$ cat src/rtl/bcd_sched.sv
// bcd_sched: round-robin scheduler that shares one combinational binary-to-BCD
// converter among N_REQ requesters. Two-stage pipeline (S1 capture, S2
// response register) with valid/ready flow control on both sides.

// bcd: combinational 8-bit binary to 3-digit BCD (shift-and-add-3).
module bcd (
  input  logic [7:0] bin,
  output logic [9:0] dec
);

  logic [17:0] sh;

  // Double-dabble: correct each BCD digit before every left shift.
  always_comb begin
    // NOTE: every always_comb target gets a value before any branch, so no latch is inferred.
    sh = {10'd0, bin};
    for (int i = 0; i < 8; i++) begin
      if (sh[11:8] >= 4'd5)  sh[11:8]  = sh[11:8]  + 4'd3;
      if (sh[15:12] >= 4'd5) sh[15:12] = sh[15:12] + 4'd3;
      sh = sh << 1;
    end
    dec = sh[17:8];
  end

endmodule

module bcd_sched #(
  parameter int N_REQ = 4,
  parameter int ID_W  = 2
) (
  input  logic                 clk,
  input  logic                 rst,
  input  logic [N_REQ-1:0]     req_valid,
  input  logic [8*N_REQ-1:0]   req_data,
  output logic [N_REQ-1:0]     req_ready,
  output logic                 rsp_valid,
  input  logic                 rsp_ready,
  output logic [ID_W-1:0]      rsp_id,
  output logic [7:0]           rsp_bin,
  output logic [9:0]           rsp_bcd,
  output logic [15:0]          conv_cnt
);

  // Round-robin pointer and stage-1 register.
  logic [ID_W-1:0] ptr;
  logic            s1_v;
  logic [7:0]      s1_bin;
  logic [ID_W-1:0] s1_id;

  // Arbitration results.
  logic            found;
  logic [ID_W-1:0] grant_id;
  logic [7:0]      grant_data;
  logic [ID_W-1:0] next_ptr;
  logic [ID_W:0]   sum;
  logic [ID_W-1:0] idx;

  logic s2_free;
  logic s1_free;
  logic req_fire;
  logic [9:0] conv_bcd;

  // S2 can take new data when empty or being drained; S1 likewise behind S2.
  assign s2_free  = !rsp_valid || rsp_ready;
  assign s1_free  = !s1_v || s2_free;
  assign req_fire = |req_ready;

  // Search from ptr upward (modulo N_REQ) for the first valid requester.
  // The extra sum bit keeps ptr+k from aliasing when N_REQ is not a power of two.
  always_comb begin
    found      = 1'b0;
    grant_id   = '0;
    grant_data = '0;
    sum        = '0;
    idx        = '0;
    for (int k = 0; k < N_REQ; k++) begin
      sum = {1'b0, ptr} + (ID_W+1)'(k);
      if (sum >= (ID_W+1)'(N_REQ)) sum = sum - (ID_W+1)'(N_REQ);
      idx = sum[ID_W-1:0];
      if (!found && req_valid[idx]) begin
        found      = 1'b1;
        grant_id   = idx;
        grant_data = req_data[{idx, 3'b000} +: 8];
      end
    end
  end

  // One-hot ready to the winner only when S1 can accept and not in reset.
  always_comb begin
    req_ready = '0;
    if (found && s1_free && !rst) req_ready[grant_id] = 1'b1;
  end

  // Pointer moves just past the winner, wrapping at N_REQ.
  assign next_ptr = (grant_id == ID_W'(N_REQ - 1)) ? '0 : grant_id + ID_W'(1);

  // Arbiter pointer and stage-1 capture.
  always_ff @(posedge clk or posedge rst) begin
    // NOTE: sequential state uses non-blocking assignments so every register samples pre-edge values.
    if (rst) begin
      ptr    <= '0;
      s1_v   <= 1'b0;
      s1_bin <= '0;
      s1_id  <= '0;
    end else if (req_fire) begin
      ptr    <= next_ptr;
      s1_v   <= 1'b1;
      s1_bin <= grant_data;
      s1_id  <= grant_id;
    end else if (s1_free) begin
      s1_v   <= 1'b0;
    end
  end

  bcd u_bcd (
    .bin (s1_bin),
    .dec (conv_bcd)
  );

  // Stage-2 response register; holds steady while the consumer stalls.
  always_ff @(posedge clk or posedge rst) begin
    if (rst) begin
      rsp_valid <= 1'b0;
      rsp_bin   <= '0;
      rsp_bcd   <= '0;
      rsp_id    <= '0;
    end else if (s2_free) begin
      rsp_valid <= s1_v;
      rsp_bin   <= s1_bin;
      rsp_bcd   <= conv_bcd;
      rsp_id    <= s1_id;
    end
  end

  // Count completed response handshakes; wraps naturally at 16 bits.
  always_ff @(posedge clk or posedge rst) begin
    if (rst)                         conv_cnt <= '0;
    else if (rsp_valid && rsp_ready) conv_cnt <= conv_cnt + 16'd1;
  end

endmodule

$ cat config.mk
export PLATFORM = ihp-sg13g2
export DESIGN_NAME = bcd_sched
export DESIGN_NICKNAME = d
export VERILOG_FILES = /design/src/rtl/bcd_sched.sv
export SDC_FILE = /design/constraint.sdc
export NUM_CORES = 1
export LEC_CHECK = 0
export ABC_AREA = 1
export ABC_CLOCK_PERIOD_IN_PS = 5310
export BUFFER_PORTS_ARGS = -buffer_cell sg13g2_buf_4
export CAP_MARGIN = 5
export CORE_ASPECT_RATIO = 0.5
export CORE_UTILIZATION = 59
export CTS_BUF_LIST = sg13g2_buf_16
export DETAILED_ROUTE_END_ITERATION = 6
export GPL_ROUTABILITY_DRIVEN = 0
export GPL_TIMING_DRIVEN = 0
export PLACE_DENSITY_LB_ADDON = 0.1
export SLEW_MARGIN = 20
export SYNTH_ARGS = -nofsm -noshare
export SYNTH_HDL_FRONTEND = slang
export SYNTH_SLANG_ARGS = --single-unit
export TNS_END_PERCENT = 100
$ cat constraint.sdc
create_clock -name clk -period 5.31 [get_ports clk]
set_input_delay 0.7965 -clock clk [delete_from_list [all_inputs] [get_ports clk]]
set_output_delay 0.7965 -clock clk [all_outputs]
set_load 0.02 [all_outputs]
==> reports/qor.yml <==
run_status:
  run_status: "complete, no violations"
timing:
  setup_ws_ps: 1870
  setup_viol: 0
  max_freq_ghz: 0.291
  rsz0062_at_grt: "no"
  period_share_pct: 64.8
  skew_ps: 2.68
  hold_violations: 0
  finalSetupTns_ps: 0
  relSlewSlack_pct: 85.8
  tightest_slew_ps: 357
  slew_viol_final: 0
  period_minus_slack_ps: 3440
  drv_fanout: 0
cells_and_area:
  layout_common_cells: "buf_4, nand2_1, dfrbpq_1"
  nFillCells: 308
  syn2layout_area_growth_pct: 31.8
  drive_gt1_share_pct: 25.9
  diodes: 0
  nets: 536
  final_util_pct: 82.4
  final_common_cell: "buf_4"
critical_path:
  timing.rr.start: "ptr[0]$_DFFE_PP0P_"
  crit_path_max_incr_delay_ps: 320
  crit_path_cell_trace: "buf_4 > inv_1 > buf_1 > buf_1 > buf_1 > o21ai_1 > a21oi_1 > inv_1 > nor2_1 > inv_1 > nor2_1 > buf_4"
  reg2reg_slack_ps: 3260
  critPathKind: "in -> out"
  setup.worst_path.start: "rst"
  setup.worst_path.start_class: "input pin"
  endpoint: "req_ready[2]"
  end_kind: "output pin"
  crit_fanout: 8
  ff2ff_path_depth: 13
  rr_endpoint: "ptr[1]$_DFFE_PP0P_"
  cp.arrival_ps: 2640
  cpMaxStageDelayCell: "a21oi_1"
  worstPathRequired_ps: 4510
die:
  rows: 17
  die_h_um: 103
  start_util_pct: 62.5
  core_sq_um: 8700
  die-area_sq_um: 17600
  taps: 0
  io_pins: 80
  die_x_um: 171
synthesis:
  postSynthCellCount: 388
  synth.area.top_cells: "dfrbpq_1, nand2_1, a21oi_1"
  yosys.area.top_type: "dfrbpq_1"
  synth_seq_area_share_pct: 44.1
  yosys_warnings: 1
  synth_cell_types: 28
  synth_top_area_share_pct: 44.1
  ys_seq_elements: 49
  syn-num-nets: 427
  syn-cell-area_sq_um: 5440
  avgSynthCellArea_sq_um: 14.0
clock_tree:
  clkLatencyLatePin_ps: 160
  cts_tree: "built"
  root_buffer: "buf_16"
  holdBufCountCts: 0
  clockBufferDepth: 2
  cts_sinks: 49
  htree_num_levels: 3
  postCtsSetupBuffers: 0
  numCtsBuffers: 9
  post_cts_resize_count: 0
  clk_pin_slew_ps: 20
grt:
  gr-usage-all-layers_pct: 9.45
  grt_pass1_vias: 3005
  grt_pass1_wl_mm: 19.3
  grt_overflow_total: 0
  grt_start_max_net_pins: 9
  antenna_found_initial: 0
route:
  drc: 0
  wl_per_cell_um: 23.7
  antenna_left: 0
  avgViaCountPerCell: 6.04
  dr.first_iter.drc_count: 196
  first_pass_iters: 5
  wl_mm: 11.9
  num_vias: 3030
pwr:
  peakVddDrop_v: 0.00376
  power_leakage_nw: 166
  clkPwrFrac_pct: 16.9
  power.internal_w: 0.00135
  combPwrFrac_pct: 47.8
  p_switching_w: 0.000804
  p_sw_share_pct: 37.4
  power.total_w: 0.00215
  p_seq_share_pct: 35.3
  power.density_nw_per_um2: 300
hold_path:
  worstHoldStart: "rsp_bcd[9]$_DFFE_PP0P_"
  hold_path.class: "reg -> reg"
placement:
  place_ws_ps: 1860
  io_buffers: 79
  hpwlAfterDp_mm: 9.33
job:
  cap_violations: 0
how the worst min path moves through the flow:
stage                          endpoint  slack, ps  depth (start not counted)
5_1_grt          rsp_bin[5]$_DFFE_PP0P_        310                          2
4_1_cts          rsp_bcd[9]$_DFFE_PP0P_        290                          2
2_1_floorplan     s1_bin[0]$_DFFE_PP0P_        270                          2
6_report         rsp_bcd[9]$_DFFE_PP0P_        290                          2
3_5_place_dp   conv_cnt[15]$_DFFE_PP0P_        280                          1
3_3_place_gp   conv_cnt[15]$_DFFE_PP0P_        270                          1
logic make-up after synthesis:
| kind of cell | after synthesis | share of synthesized area (%) |
|---|---|---|
| AOI/OAI and AO/OA | 92 | 16.0 |
| xor gates and xnor gates | 17 | 4.54 |
| buffers and inverters | 55 | 7.04 |
| DFF | 49 | 44.1 |
| muxes | 5 | 1.67 |
| and+or+nand+nor | 170 | 26.7 |
final cells by class:
class / instances / area [sq um] / area share (%)
clock buffer: 9 / 408 / 5.69
inverter: 41 / 250 / 3.49
multi-input combinational: 284 / 2660 / 37.0
clock inverter: 7 / 38.1 / 0.531
buffer: 14 / 132 / 1.85
sequential: 49 / 2400 / 33.5
timing repair buffer: 98 / 1280 / 17.9
Yosys cell counts (all sizes together):
library cell / n
a21o: 1
nor2: 27
nand2: 90
mux2: 5
o21ai: 32
nor4: 5
nand3: 12
xor2: 9
nor3: 6
nor2b: 18
nand2b: 11
inv: 41
a21oi: 51
xnor2: 8
or2: 1
dfrbpq: 49
buf: 14
a22oi: 8
sequential cells by signal, indices dropped and copies added, names as in the netlist:
signal	count
rsp_bcd	9
ptr	2
rsp_id	2
rsp_valid	1
s1_v	1
s1_id	2
s1_bin	8
conv_cnt	16
rsp_bin	8
stage by stage:
step	cell area [sq um]	hold WS, ps	std cells
6_report	7170	289	502
5_1_grt	7170	306	502
4_1_cts	7170	291	502
3_5_place_dp	6720	279	486
3_3_place_gp	6590	274	467
2_1_floorplan	5440	268	388
metal layers:
layer / up-vias / wire length, um / share of wire (%) / GRT usage (%)
Metal1: 1530 / - / - / -
Metal2: 1350 / 5740 / 48 / 23.1
Metal3: 150 / 5520 / 46 / 15.2
Metal4: 0 / 650 / 5.5 / 0.337
Metal5: - / 0 / 0 / 0
worst max-delay path: cells and delay by family:
family	cells	cell delay, ps
buffers and inverters	8	1190
AO/OA/AOI/OAI	2	460
AND/OR/NAND/NOR	2	190
power groups by stage:
| stage | Sequential [W] | Combinational, W | Clock (W) |
|---|---|---|---|
| 2_1_floorplan | 0.000801 | 0.000630 | 0 |
| 3_3_place_gp | 0.000758 | 0.000928 | 0 |
| 3_5_place_dp | 0.000763 | 0.00100 | 0 |
| 4_1_cts | 0.000761 | 0.00101 | 0.000365 |
| 5_1_grt | 0.000771 | 0.00114 | 0.000380 |
| 6_report | 0.000759 | 0.00103 | 0.000364 |
No activity file was read; power rests on OpenSTA's default activity.
